## config.mk

```make
export PLATFORM = ihp-sg13g2
export DESIGN_NAME = multichannel_spi_slave
export DESIGN_NICKNAME = d
export VERILOG_FILES = /design/src/rtl/multichannel_spi_slave_pkg.sv /design/src/rtl/multichannel_spi_slave_lane.sv /design/src/rtl/multichannel_spi_slave.sv
export SDC_FILE = /design/constraint.sdc
export NUM_CORES = 1
export LEC_CHECK = 0
export BUFFER_PORTS_ARGS = -buffer_cell sg13g2_buf_2
export CAP_MARGIN = 20
export CELL_PAD_IN_SITES_DETAIL_PLACEMENT = 1
export CELL_PAD_IN_SITES_GLOBAL_PLACEMENT = 1
export CORE_MARGIN = 25
export CORE_UTILIZATION = 50
export CTS_BUF_LIST = sg13g2_buf_4
export DETAILED_ROUTE_END_ITERATION = 8
export GPL_TIMING_DRIVEN = 1
export PLACE_DENSITY_LB_ADDON = 0.1
export SLEW_MARGIN = 15
export SYNTH_ARGS = -nofsm -noshare
export SYNTH_HDL_FRONTEND = slang
export SYNTH_SLANG_ARGS = --single-unit
```

## constraint.sdc

```tcl
create_clock -name clock -period 1.7 [get_ports clock]
set_input_delay 0.17 -clock clock [delete_from_list [all_inputs] [get_ports clock]]
set_output_delay 0.17 -clock clock [all_outputs]
set_load 0.02 [all_outputs]
```

## src/rtl/multichannel_spi_slave_pkg.sv

```systemverilog
// Shared definitions for the multichannel SPI slave.
//   state_t      : control FSM states (IDLE -> LOAD -> ACTIVE)
//   SYNC_STAGES  : flip-flops in each pin synchroniser (an edge-detect register follows)
//   bit_index()  : which bit of a word travels on the wire for a given bit count
package spi_slave_pkg;

    typedef enum logic [1:0] {
        IDLE   = 2'd0,
        LOAD   = 2'd1,
        ACTIVE = 2'd2
    } state_t;

    localparam int SYNC_STAGES = 2;

    // count = number of bits already transferred in the current word.
    function automatic int unsigned bit_index(input int unsigned count,
                                              input bit          msb_first,
                                              input int unsigned width);
        return msb_first ? (width - 1 - count) : count;
    endfunction

endpackage

```

## src/rtl/multichannel_spi_slave_lane.sv

```systemverilog
// One MOSI/MISO lane of the SPI slave: transmit word register, MISO driver
// and receive shift register. All timing comes from shared strobes in the top.
// Ports:
//   clock, reset  system clock, async active-high reset (MISO only)
//   clear         force MISO low (slave idle)
//   load          capture load_word as the next word to transmit
//   drive_first   with load: also put the first bit of load_word on MISO
//   shift         present the bit selected by count on MISO
//   sample        shift mosi into the receive register
//   count         bits already transferred in the current word
//   load_word     word to transmit (zero on underrun)
//   mosi          synchronised MOSI bit
//   miso          registered MISO pin
//   rx_word       receive shift register contents
module spi_lane
    import spi_slave_pkg::*;
#(
    parameter int DATA_WIDTH = 12,
    parameter bit MSB_FIRST  = 1'b1,
    parameter int CNT_W      = 4
) (
    input  logic                  clock,
    input  logic                  reset,
    input  logic                  clear,
    input  logic                  load,
    input  logic                  drive_first,
    input  logic                  shift,
    input  logic                  sample,
    input  logic [CNT_W-1:0]      count,
    input  logic [DATA_WIDTH-1:0] load_word,
    input  logic                  mosi,
    output logic                  miso,
    output logic [DATA_WIDTH-1:0] rx_word
);

    localparam int IDX_W = $clog2(DATA_WIDTH);

    logic [DATA_WIDTH-1:0] tx_word;
    logic [IDX_W-1:0]      tx_idx;

    assign tx_idx = IDX_W'(bit_index(32'(count), MSB_FIRST, DATA_WIDTH));

    // Data registers: contents are meaningless until the FSM loads/samples them.
    always_ff @(posedge clock) begin
        if (load) begin
            tx_word <= load_word;
        end
        if (sample) begin
            if (MSB_FIRST) begin
                rx_word <= {rx_word[DATA_WIDTH-2:0], mosi};
            end else begin
                rx_word <= {mosi, rx_word[DATA_WIDTH-1:1]};
            end
        end
    end

    // count is zero during LOAD, so tx_idx already selects the first bit.
    always_ff @(posedge clock or posedge reset) begin
        if (reset) begin
            miso <= 1'b0;
        end else if (clear) begin
            miso <= 1'b0;
        end else if (load) begin
            if (drive_first) begin
                miso <= load_word[tx_idx];
            end
        end else if (shift) begin
            miso <= tx_word[tx_idx];
        end
    end

endmodule

```

## src/rtl/multichannel_spi_slave.sv

```systemverilog
// N-lane SPI slave sharing SCLK/SS, oversampled in the system clock domain.
// Ports:
//   clock, reset        system clock (>= 8x SCLK), async active-high reset
//   SCLK, SS, MOSI      asynchronous SPI pins from the master (SS active low)
//   MISO                per-lane slave output
//   cpol, cpha          SPI mode, taken into the mode register only while idle
//   tx_data/tx_valid/tx_ready  one-deep transmit holding buffer handshake
//   rx_data, rx_valid   last complete word per lane, one-cycle update pulse
//   frame_error         pulse: SS rose part-way through a word
//   tx_underrun         pulse: master clocked a word with nothing loaded
module multichannel_spi_slave
    import spi_slave_pkg::*;
#(
    parameter int N_CHANNELS = 3,
    parameter int DATA_WIDTH = 12,
    parameter bit MSB_FIRST  = 1'b1
) (
    input  logic                                  clock,
    input  logic                                  reset,
    input  logic                                  SCLK,
    input  logic                                  SS,
    input  logic [N_CHANNELS-1:0]                 MOSI,
    output logic [N_CHANNELS-1:0]                 MISO,
    input  logic                                  cpol,
    input  logic                                  cpha,
    input  logic [N_CHANNELS-1:0][DATA_WIDTH-1:0] tx_data,
    input  logic                                  tx_valid,
    output logic                                  tx_ready,
    output logic [N_CHANNELS-1:0][DATA_WIDTH-1:0] rx_data,
    output logic                                  rx_valid,
    output logic                                  frame_error,
    output logic                                  tx_underrun
);

    localparam int              CNT_W    = $clog2(DATA_WIDTH + 1);
    localparam logic [CNT_W-1:0] CNT_LAST = CNT_W'(DATA_WIDTH);

    state_t                                state;
    logic [CNT_W-1:0]                      bit_cnt;
    logic                                  mode_cpol;
    logic                                  mode_cpha;
    logic                                  underrun_pend;
    logic [N_CHANNELS-1:0][DATA_WIDTH-1:0] hold_buf;
    logic [N_CHANNELS-1:0][DATA_WIDTH-1:0] load_word;
    logic [N_CHANNELS-1:0][DATA_WIDTH-1:0] lane_rx;

    // Index 0..SYNC_STAGES-1 are the synchroniser, index SYNC_STAGES is the
    // edge-detect register.
    logic [SYNC_STAGES:0]                  sclk_pipe;
    logic [SYNC_STAGES:0]                  ss_pipe;
    logic [SYNC_STAGES-1:0][N_CHANNELS-1:0] mosi_pipe;

    logic                  sclk_rise, sclk_fall;
    logic                  lead_ev, trail_ev, sample_ev, shift_ev;
    logic                  ss_high, ss_fall;
    logic                  in_word, sample_go, shift_go, accept;
    logic [N_CHANNELS-1:0] mosi_now;

    // Stage boundary: pin synchronisers. SS resets to "asserted" so a master
    // holding SS low across reset release cannot start a transfer until it
    // deasserts and reasserts SS.
    always_ff @(posedge clock or posedge reset) begin
        if (reset) begin
            sclk_pipe <= '0;
            ss_pipe   <= '0;
            mosi_pipe <= '0;
        end else begin
            sclk_pipe <= {sclk_pipe[SYNC_STAGES-1:0], SCLK};
            ss_pipe   <= {ss_pipe[SYNC_STAGES-1:0], SS};
            mosi_pipe <= {mosi_pipe[SYNC_STAGES-2:0], MOSI};
        end
    end

    assign sclk_rise = sclk_pipe[SYNC_STAGES-1] & ~sclk_pipe[SYNC_STAGES];
    assign sclk_fall = ~sclk_pipe[SYNC_STAGES-1] & sclk_pipe[SYNC_STAGES];
    assign ss_high   = ss_pipe[SYNC_STAGES-1];
    assign ss_fall   = ~ss_pipe[SYNC_STAGES-1] & ss_pipe[SYNC_STAGES];
    assign mosi_now  = mosi_pipe[SYNC_STAGES-1];

    assign lead_ev   = mode_cpol ? sclk_fall : sclk_rise;
    assign trail_ev  = mode_cpol ? sclk_rise : sclk_fall;
    assign sample_ev = mode_cpha ? trail_ev : lead_ev;
    assign shift_ev  = mode_cpha ? lead_ev : trail_ev;

    assign in_word   = (state == ACTIVE) && (bit_cnt != CNT_LAST) && !ss_high;
    assign sample_go = in_word && sample_ev;
    assign shift_go  = in_word && shift_ev;

    // LOAD empties the buffer, so a word offered in that same cycle is taken
    // even though tx_ready may still read low.
    assign accept    = tx_valid && (tx_ready || (state == LOAD));
    assign load_word = tx_ready ? '0 : hold_buf;

    always_ff @(posedge clock) begin
        if (accept) begin
            hold_buf <= tx_data;
        end
    end

    // Stage boundary: control FSM, bit counter, handshake and status pulses.
    always_ff @(posedge clock or posedge reset) begin
        if (reset) begin
            state         <= IDLE;
            bit_cnt       <= '0;
            mode_cpol     <= 1'b0;
            mode_cpha     <= 1'b0;
            underrun_pend <= 1'b0;
            tx_ready      <= 1'b1;
            rx_data       <= '0;
            rx_valid      <= 1'b0;
            frame_error   <= 1'b0;
            tx_underrun   <= 1'b0;
        end else begin
            rx_valid    <= 1'b0;
            frame_error <= 1'b0;
            tx_underrun <= 1'b0;

            if (state == LOAD) begin
                tx_ready <= !tx_valid;
            end else if (accept) begin
                tx_ready <= 1'b0;
            end

            case (state)
                IDLE: begin
                    mode_cpol     <= cpol;
                    mode_cpha     <= cpha;
                    bit_cnt       <= '0;
                    underrun_pend <= 1'b0;
                    if (ss_fall) begin
                        state <= LOAD;
                    end
                end
                LOAD: begin
                    bit_cnt <= '0;
                    // A LOAD also follows the last word of every frame, so an
                    // empty buffer is only reported once the master actually
                    // samples a bit of the word.
                    underrun_pend <= tx_ready;
                    state         <= ACTIVE;
                end
                ACTIVE: begin
                    if (bit_cnt == CNT_LAST) begin
                        rx_data  <= lane_rx;
                        rx_valid <= 1'b1;
                        bit_cnt  <= '0;
                        state    <= LOAD;
                    end else if (ss_high) begin
                        frame_error   <= (bit_cnt != '0);
                        underrun_pend <= 1'b0;
                        state         <= IDLE;
                    end else if (sample_ev) begin
                        bit_cnt <= bit_cnt + CNT_W'(1);
                        if (underrun_pend) begin
                            tx_underrun   <= 1'b1;
                            underrun_pend <= 1'b0;
                        end
                    end
                end
                default: state <= IDLE;
            endcase
        end
    end

    for (genvar ch = 0; ch < N_CHANNELS; ch++) begin : g_lane
        spi_lane #(
            .DATA_WIDTH (DATA_WIDTH),
            .MSB_FIRST  (MSB_FIRST),
            .CNT_W      (CNT_W)
        ) u_lane (
            .clock       (clock),
            .reset       (reset),
            .clear       (state == IDLE),
            .load        (state == LOAD),
            .drive_first (!mode_cpha),
            .shift       (shift_go),
            .sample      (sample_go),
            .count       (bit_cnt),
            .load_word   (load_word[ch]),
            .mosi        (mosi_now[ch]),
            .miso        (MISO[ch]),
            .rx_word     (lane_rx[ch])
        );
    end

endmodule
```

==> summary.txt, run 1 <==
Global routing
  – Largest net degree at the start of global routing: 17
  – Congestion Overflow GR: 0
  – Vias in the first global route: 5336
  – First-pass GRT wire length: 36500 um
  – Total GRT Usage: 0.0690
  – Initial antenna violation count: 0

Cells and area
  – Final core utilization: 0.624
  – Synth-to-layout area growth: 22.5%
  – Share of post-route cells with drive strength above 1: 0.176
  – Diodes inserted: 0
  – Final Non-Filler Cells: 880
  – # fillers: 1565
  – Layout Nets: 916
  – Finished Cell Area: 16600 sq um

STA
  – Max-fanout violation count: 1
  – Hold Fails Final Rpt: 0
  – RSZ-0062 raised after global routing: no
  – WHS: 0.0853 ns
  – Final Cycle Share: 0.859
  – Max Clk Rate: 685 MHz
  – # setup viols final: 0
  – Setup TNS: 0 ns
  – Clock skew: 0.0127 ns
  – Min Tclk post-route: 1.46 ns
  – Slew headroom: 0.879
  – Worst-Margin Slew: 0.303 ns
  – Final Max Slew Viols: 0

Setup path
  – Crit Path Category: register to register
  – Critical path endpoint category: register
  – CP Data Required Time: 1.98 ns
  – Crit path arrival time: 1.74 ns
  – Worst Setup Start Kind: register
  – Crit Path Max Fanout: 8

Synthesis
  – Cell count after synthesis: 557
  – Netlist cell types: 36
  – Flops & latches, synth: 172
  – Commonest cells post-synth: dfrbpq_1 (172), mux2_1 (114), nand2_1 (80)
  – Yosys top cell by area: dfrbpq_1
  – Post-synthesis sequential area ratio: 0.620
  – Top post-synthesis cells by area: dfrbpq_1 (62%), mux2_1 (15%), mux4_1 (4.8%)
  – Synth Cell Area: 13600 sq um
  – Synth Warn #: 1
  – Yosys top cell area share: 0.620
  – Avg Inst Size Synth: 24.4 sq um
  – Ys flop type: dfrbpq_1
  – Most common cell in the netlist: dfrbpq_1

CTS
  – Hold-fix buffers at CTS: 44
  – Clock root buffer: buf_4
  – Inserted Clock Buffers: 49
  – Clk slew on worst S/H paths: 0.04 ns
  – CTS Buffer Depth: 3
  – Clock latency on the worst-skew pair: 0.40 ns
  – CTS tree: done
  – Postcts setup bufs: 0
  – H-tree depth: 5
  – PostCTS Resize Cnt: 0
  – Clk sink count: 172

Drt
  – Post-DRT Antenna Nets: 0
  – Residual DRC count: 0
  – TritonRoute pass-1 iters: 4
  – Initial DRC Count: 213
  – Final wirelength: 23400 um
  – WL Metal4: 226 um
  – Vias per cell: 5.49
  – Routed via count: 4830
  – DRT Metal2 WL: 13500 um
  – Metal3 WL post-DR: 9720 um
  – WL/cell: 26.6 um

Floorplanning
  – Die area: 46200 sq um
  – I/O pin count: 89
  – Cell Rows: 43
  – Core box area: 26700 sq um
  – Die Height: 215 um
  – N_taps: 0
  – Initial core utilization: 0.509
  – DIE WIDTH: 215 um

Place
  – PortBufs: 88
  – Dpl cells: 775
  – GPL Wtd Cong: 0.527
  – Placed cell areas: 15200 sq um
  – Hpwl dp: 17600 um

Hold path
  – Hold Crit Class: primary input to asynchronous set/reset pin

Run status
  – Failing checks: max-fanout violations
  – Status: finished, violations left

Power and ir drop
  – Power per cell area: 616 nW/um^2
  – Maximum VDD drop: 0.00538 V
  – Leakage: 0.656 uW

Run
  – Max-cap violations: 0
-- worst max-delay path, stage by stage (launching register included) --
cell,delay [ns]
dfrbpq_1,0.25
xnor2_1,0.12
mux2_2,0.24
nor4_2,0.13
buf_8,0.12
buf_4,0.11
buf_1,0.17
mux2_1,0.20
-- where the power goes --
part           switching, uW  internal, uW
Sequential               398          6610
Combinational            496           687
Clock                    979          1070
Total                   1870          8370
-- worst paths after layout --
kind / from / to / slack (ns) / cells past startpoint
setup / recovery: mode_cpol$_DFFE_PP0P_ / g_lane[1].u_lane.rx_word[2]$_DFFE_PP_ / 0.24 / 7
hold reg to reg: mosi_pipe[1]$_DFF_PP0_ / mosi_now[1]$_DFF_PP0_ / 0.20 / 0
setup reg to reg: mode_cpol$_DFFE_PP0P_ / g_lane[1].u_lane.rx_word[2]$_DFFE_PP_ / 0.24 / 7
hold / removal: reset / mosi_pipe[1]$_DFF_PP0_ / 0.09 / 2
min in group clock: mosi_pipe[1]$_DFF_PP0_ / mosi_now[1]$_DFF_PP0_ / 0.20 / 0
max in group asynchronous: reset / rx_data[16]$_DFFE_PP0P_ / 1.18 / 4
-- stage by stage --
stage	worst slack [ns]	total power, uW
3_3_place_gp	0.293	8120
6_report	0.239	10200
2_1_floorplan	0.201	7800
5_1_grt	0.160	10700
4_1_cts	0.237	10300
3_5_place_dp	0.243	8210
-- cells in the final DEF, fill, tap and decap left out, drive strengths merged, types with 5 or more instances in the layout --
cell type,synthesis,routed
o21ai,45,45
nand2b,9,9
mux4,17,17
nor2,13,13
tiehi,1,108
nand2,81,81
dlygate4sd3,0,44
nor3,7,7
buf,42,202
nor4,5,5
mux2,115,115
a21oi,10,10
dfrbpq,172,172
inv,9,21
-- cells by family after synthesis --
logic type	Yosys count	synth area share
DFF	172	0.620
and+or+nand+nor	136	0.0834
muxes	132	0.201
AOI/OAI and AO/OA	63	0.0443
buffers and inverters	51	0.0482
xor gates and xnor gates	2	0.00214
other	1	0.000534
-- layer usage --
layer	up-vias	share of wire	GRT usage
Metal1	2632	-	-
Metal2	2144	0.58	0.180
Metal3	54	0.41	0.104
Metal4	0	0.0096	0
Metal5	-	0	0
-- state kept, by name (all words and copies together) (netlist names) --
register and flops:
hold_buf 36, rx_valid 1, mode_cpol 1, ss_pipe 3
g_lane.u_lane.miso 3, mode_cpha 1, bit_cnt 4, frame_error 1
mosi_pipe 3, mosi_now 3, g_lane.u_lane.rx_word 36, tx_ready 1
sclk_pipe 3, tx_underrun 1, underrun_pend 1, g_lane.u_lane.tx_word 36
state 2, rx_data 36
-- area by class of cell --
type	instances	area, sq um	area share
tie cells	108	784	0.0471
inverters	9	52.6	0.00316
repair buffers	197	2110	0.127
flip-flops and latches	172	8430	0.506
multi-input cells	333	4500	0.270
clock inverters	12	65.3	0.00392
clock buffers	49	711	0.0427
No activity file was read; power rests on OpenSTA's default activity.
==> run 2, diff against run 1 <==
Settings changed: ABC_AREA from default to 1, CORE_UTILIZATION 50 to 48, HOLD_SLACK_MARGIN from default to 0.05.
==> run 2 against run 1 <==
Compared with the run above:
- clock power barely moved
- worst hold slack improved by 0.11 ns
- the run still ends with max-fanout violations unresolved
- power rose by 9.8%
==> summary.txt, run 2 <==
Run status
  – Failing checks: max-fanout violations
  – Status: finished, violations left

Synthesis
  – Flops & latches, synth: 172
  – Yosys top cell area share: 0.608
  – Most common cell in the netlist: dfrbpq_1
  – Commonest cells post-synth: dfrbpq_1 (172), nand2_1 (129), o21ai_1 (105)
  – Post-synthesis sequential area ratio: 0.608
  – Ys flop type: dfrbpq_1
  – Top post-synthesis cells by area: dfrbpq_1 (61%), o21ai_1 (6.9%), nand2_1 (6.8%)
  – Synth Cell Area: 13900 sq um
  – Avg Inst Size Synth: 18.3 sq um
  – Netlist cell types: 29
  – Yosys top cell by area: dfrbpq_1
  – Cell count after synthesis: 756
  – Synth Warn #: 1

Setup path
  – Crit path arrival time: 1.76 ns
  – Crit Path Category: register to register
  – Worst Setup Start Kind: register
  – FF-to-FF setup slack: 0.21 ns
  – R2R Path End: g_lane[2].u_lane.rx_word[2]$_DFFE_PP_
  – Critical path endpoint category: register
  – R2R cell count: 10
  – Crit Path Max Fanout: 8
  – R2R Path Start: bit_cnt[1]$_DFFE_PP0P_
  – CP Data Required Time: 1.97 ns
  – Crit path launch: bit_cnt[1]$_DFFE_PP0P_

Floorplanning
  – DIE WIDTH: 220 um
  – Die Height: 220 um
  – Die area: 48300 sq um
  – N_taps: 0
  – Core box area: 28200 sq um
  – Initial core utilization: 0.492
  – Cell Rows: 44
  – I/O pin count: 89

STA
  – RSZ-0062 raised after global routing: no
  – Final Cycle Share: 0.876
  – WHS: 0.196 ns
  – Final Max Slew Viols: 0
  – Setup TNS: 0 ns
  – Slew headroom: 0.851
  – Min Tclk post-route: 1.49 ns
  – Worst setup slack after layout: 0.211 ns
  – Max-fanout violation count: 1
  – Clock skew: 0.0134 ns
  – Worst-Margin Slew: 0.374 ns
  – Hold Fails Final Rpt: 0
  – Max Clk Rate: 672 MHz
  – # setup viols final: 0

Power and ir drop
  – Maximum VDD drop: 0.0101 V
  – Net Sw Power: 2480 uW
  – Sequential power share: 0.648
  – Clock power share: 0.184
  – Leakage: 0.695 uW
  – Combinational share of power: 0.169
  – Internal power: 8770 uW
  – Power per cell area: 669 nW/um^2
  – Sw Ratio: 0.220

Place
  – Hpwl dp: 20700 um
  – GPL Wtd Cong: 0.511
  – DP Worst Slack: 0.173 ns
  – PortBufs: 88

Cells and area
  – # fillers: 1834
  – Most frequent cells in the layout: dfrbpq_1 (172), nand2_1 (129), tiehi (108)
  – Diodes inserted: 0
  – Layout Nets: 1126
  – Sequential cell area: 8430 sq um
  – Share of post-route cells with drive strength above 1: 0.150
  – Area of the multi-input gates: 4210 sq um
  – Final core utilization: 0.597
  – Synth-to-layout area growth: 21.4%
  – Commonest non-fill, non-tap cell in the layout: dfrbpq_1

Global routing
  – Largest net degree at the start of global routing: 17
  – Congestion Overflow GR: 0
  – Vias in the first global route: 6482
  – Initial antenna violation count: 0
  – First-pass GRT wire length: 42800 um
  – Total GRT Usage: 0.0759

CTS
  – Clk slew on worst S/H paths: 0.05 ns
  – CTS Buffer Depth: 3
  – Clk sink count: 172
  – Inserted Clock Buffers: 49
  – CTS tree: done
  – Clock latency on the worst-skew pair: 0.40 ns
  – H-tree depth: 5
  – PostCTS Resize Cnt: 0
  – Clock root buffer: buf_4

Drt
  – Vias per cell: 5.37
  – Residual DRC count: 0
  – Routed via count: 5851
  – Initial DRC Count: 216
  – WL/cell: 24.6 um
  – Final wirelength: 26900 um
  – TritonRoute pass-1 iters: 4
  – Post-DRT Antenna Nets: 0

Run
  – Max-cap violations: 0

Hold path
  – Hold Crit Class: primary input to asynchronous set/reset pin
==> run 2: how the worst max path moves through the flow <==
stage | to | slack, ns | cells after the start
after global placement | g_lane[1].u_lane.miso$_DFFE_PP0P_ | 0.25 | 9
after detailed placement | g_lane[1].u_lane.rx_word[8]$_DFFE_PP_ | 0.17 | 9
final | g_lane[2].u_lane.rx_word[2]$_DFFE_PP_ | 0.21 | 10
after global routing | g_lane[2].u_lane.tx_word[0]$_DFFE_PP_ | 0.06 | 8
after CTS | g_lane[0].u_lane.rx_word[2]$_DFFE_PP_ | 0.13 | 9
after floorplan | bit_cnt[0]$_DFFE_PP0P_ | 0.20 | 1
==> run 2: power groups by stage <==
stage,combinational [uW],clock (uW),sequential [uW]
after floorplan,1470,0,7160
after global placement,1780,0,7350
after detailed placement,1840,0,7380
after CTS,1910,2120,7320
after global routing,2150,2300,7380
final,1900,2070,7290
==> run 2: routing by layer <==
layer,part of all wire,routed length (um),GRT usage
Metal4,0.018,486,0.000730
Metal5,0,0,0
Metal3,0.41,10900,0.111
Metal2,0.58,15500,0.202
==> run 2: layout make-up <==
| type | count | area share |
|---|---|---|
| clock buffers | 49 | 0.0423 |
| clock inverters | 12 | 0.00388 |
| inverters | 85 | 0.0289 |
| multi-input cells | 452 | 0.250 |
| flip-flops and latches | 172 | 0.501 |
| tie cells | 108 | 0.0466 |
| repair buffers | 212 | 0.127 |
==> run 2: worst max-delay path: stages, from the launching register on <==
cell and delay, ns:
dfrbpq_1 0.28, nor2_2 0.12, inv_8 0.05, nor2_2 0.04, nor4_2 0.21, nand2_2 0.10, buf_1 0.15, buf_4 0.12
buf_1 0.14, nand2_1 0.08, o21ai_1 0.07
==> run 2: what timing repair did <==
item / CTS / global route
hold endpoints to repair: 43 / 0
setup buffers: 0 / 1
hold buffers: 43 / 0
setup endpoints to repair: 0 / 8
==> run 2: cell families (layout without fill, tap and decap cells) <==
kind of cell              Yosys count  count (layout)  share of synthesized area
AOI/OAI and AO/OA                 153             153                      0.102
xor gates and xnor gates            1               1                    0.00105
buffers and inverters             131             358                     0.0875
DFF                               172             172                      0.608
muxes                              39              39                     0.0511
other                               1             108                   0.000524
and+or+nand+nor                   259             259                      0.150
==> run 2: stage by stage <==
| stage | cell area, sq um | power (uW) | cells |
|---|---|---|---|
| 2_1_floorplan | 14600 | 8630 | 863 |
| 3_3_place_gp | 15300 | 9130 | 984 |
| 3_5_place_dp | 15300 | 9220 | 985 |
| 4_1_cts | 16800 | 11300 | 1089 |
| 5_1_grt | 16800 | 11800 | 1090 |
| 6_report | 16800 | 11200 | 1090 |
==> run 3, diff against run 2 <==
Settings changed: CELL_PAD_IN_SITES_DETAIL_PLACEMENT 1 to default, CELL_PAD_IN_SITES_GLOBAL_PLACEMENT 1 to default, CORE_UTILIZATION 48 to 59, CTS_CLUSTER_SIZE from default to 5, HOLD_SLACK_MARGIN 0.05 to default, PLACE_DENSITY from default to 0.83, PLACE_DENSITY_LB_ADDON 0.1 to default.
==> run 3 against run 2 <==
Compared with the run above:
- the run still ends with max-fanout violations unresolved
- first-iteration DRC count increased by 67%
- fmax increased by 4.8%
- sequential share of layout area increased by 0.21 points
- cell area decreased by 0.41%
- die area decreased by 15%
- combinational power decreased by 3%
- critical path type unchanged
- critical endpoint is now g_lane[1].u_lane.miso$_DFFE_PP0P_
- largest power group unchanged
- highest routed layer unchanged
==> summary.txt, run 3 (synthesis results as in run 2) <==
Drt
  – Initial DRC Count: 360
  – Post-DRT Antenna Nets: 0
  – TritonRoute pass-1 iters: 7
  – WL/cell: 22.4 um
  – Residual DRC count: 0
  – DRT Metal2 WL: 13400 um
  – Routed via count: 5813
  – Metal3 WL post-DR: 9910 um
  – Vias per cell: 5.38
  – WL Metal4: 809 um
  – Final wirelength: 24200 um

Floorplanning
  – Die area: 41300 sq um
  – Core box area: 23100 sq um
  – DIE WIDTH: 203 um
  – Die Height: 203 um
  – Initial core utilization: 0.600
  – N_taps: 0
  – I/O pin count: 89
  – Cell Rows: 40

CTS
  – CTS tree: done
  – Clock root buffer: buf_4
  – CTS Buffer Depth: 3
  – Clk slew on worst S/H paths: 0.04 ns
  – Inserted Clock Buffers: 49
  – Clk sink count: 172
  – Clock latency on the worst-skew pair: 0.39 ns
  – PostCTS Resize Cnt: 0
  – Postcts setup bufs: 0
  – H-tree depth: 5
  – Hold-fix buffers at CTS: 43

Global routing
  – First-pass GRT wire length: 38500 um
  – Total GRT Usage: 0.0794
  – Initial antenna violation count: 0
  – Vias in the first global route: 5926
  – Congestion Overflow GR: 0
  – Largest net degree at the start of global routing: 17

STA
  – Worst-Margin Slew: 0.293 ns
  – Final Max Slew Viols: 0
  – Hold Fails Final Rpt: 0
  – Setup TNS: 0 ns
  – RSZ-0062 raised after global routing: no
  – Max-fanout violation count: 1
  – Slew headroom: 0.883
  – Clock skew: 0.00866 ns
  – Max Clk Rate: 704 MHz
  – Min Tclk post-route: 1.42 ns
  – # setup viols final: 0
  – Final Cycle Share: 0.836

Setup path
  – Crit path arrival time: 1.69 ns
  – Worst Setup Start Kind: register
  – Critical path endpoint category: register
  – CP Data Required Time: 1.97 ns
  – Crit Path Max Fanout: 8
  – Crit Path Category: register to register

Power and ir drop
  – Combinational share of power: 0.165
  – Internal power: 8760 uW
  – Maximum VDD drop: 0.0108 V
  – Sequential power share: 0.653
  – Sw Ratio: 0.215
  – Leakage: 0.504 uW
  – Power per cell area: 666 nW/um^2
  – Net Sw Power: 2390 uW
  – Clock power share: 0.182

Cells and area
  – Layout Nets: 1116
  – Diodes inserted: 0
  – Most frequent cells in the layout: dfrbpq_1 (172), nand2_1 (129), tiehi (108)
  – Synth-to-layout area growth: 20.9%
  – Commonest non-fill, non-tap cell in the layout: dfrbpq_1
  – Share of post-route cells with drive strength above 1: 0.153
  – Finished Cell Area: 16700 sq um
  – # fillers: 1014

Hold path
  – Hold Crit Class: primary input to register

Run status
  – Status: finished, violations left
  – Failing checks: max-fanout violations

Place
  – Placed cell areas: 15300 sq um
  – GPL Wtd Cong: 0.531
  – PortBufs: 88
  – Hpwl dp: 17700 um

Run
  – Max-cap violations: 0
run 3: cell count changes in the layout (fill, tap and decap cells not counted), sizes merged:
cell / change
buf: -10
run 3: power by group through the flow:
stage,combinational (uW),sequential [uW],clock (uW)
after floorplan,1470,7160,0
after global routing,2060,7380,2230
after global placement,1700,7340,0
after CTS,1820,7300,2060
final,1840,7290,2030
after detailed placement,1740,7360,0
run 3: path summary, 6_finish.rpt:
kind | to | depth (start not counted) | start | slack [ns]
worst max-delay path | g_lane[1].u_lane.miso$_DFFE_PP0P_ | 10 | bit_cnt[0]$_DFFE_PP0P_ | 0.28
worst min-delay path | hold_buf[1]$_DFFE_PP_ | 3 | tx_valid | 0.1
worst max register to register | g_lane[1].u_lane.miso$_DFFE_PP0P_ | 10 | bit_cnt[0]$_DFFE_PP0P_ | 0.28
worst min register to register | sclk_pipe[1]$_DFF_PP0_ | 0 | sclk_pipe[0]$_DFF_PP0_ | 0.20
max in group asynchronous | underrun_pend$_DFFE_PP0P_ | 4 | reset | 1.09
min in group asynchronous | sclk_pipe[2]$_DFF_PP0_ | 2 | reset | 0.21
run 3: metal layers:
metal | up-vias | track usage | share of wire
Metal1 | 3135 | - | -
Metal2 | 2526 | 0.211 | 0.56
Metal3 | 152 | 0.117 | 0.41
Metal4 | 0 | 0.000212 | 0.033
Metal5 | - | 0 | 0
run 3: stage by stage:
stage / hold slack [ns] / std cells / setup slack [ns] / util / total power (uW)
5_1_grt: 0.0594 / 1080 / 0.110 / 0.726 / 11700
4_1_cts: 0.0595 / 1080 / 0.270 / 0.726 / 11200
2_1_floorplan: 0.184 / 863 / 0.201 / - / 8630
6_report: 0.0994 / 1080 / 0.279 / 0.726 / 11200
3_3_place_gp: 0.184 / 976 / 0.349 / 0.662 / 9040
3_5_place_dp: 0.186 / 976 / 0.300 / 0.662 / 9100
run 3: cell type report:
class                      count  area [sq um]  share of cell area
clock buffer                  49           711              0.0425
clock inverter                12          65.3             0.00390
inverter                      85           486              0.0290
multi-input combinational    452          4210               0.251
sequential                   172          8430               0.503
tie                          108           784              0.0468
timing repair buffer         202          2070               0.123
run 3: critical path, cell delays in order, from the launching register on:
cell and delay (ns):
dfrbpq_1 0.25, buf_1 0.12, nand2_1 0.18, inv_1 0.08, buf_1 0.19, a21oi_1 0.10, nand3_1 0.05, nand3_1 0.12
a21oi_1 0.11, nor2_2 0.05, nor2b_1 0.05
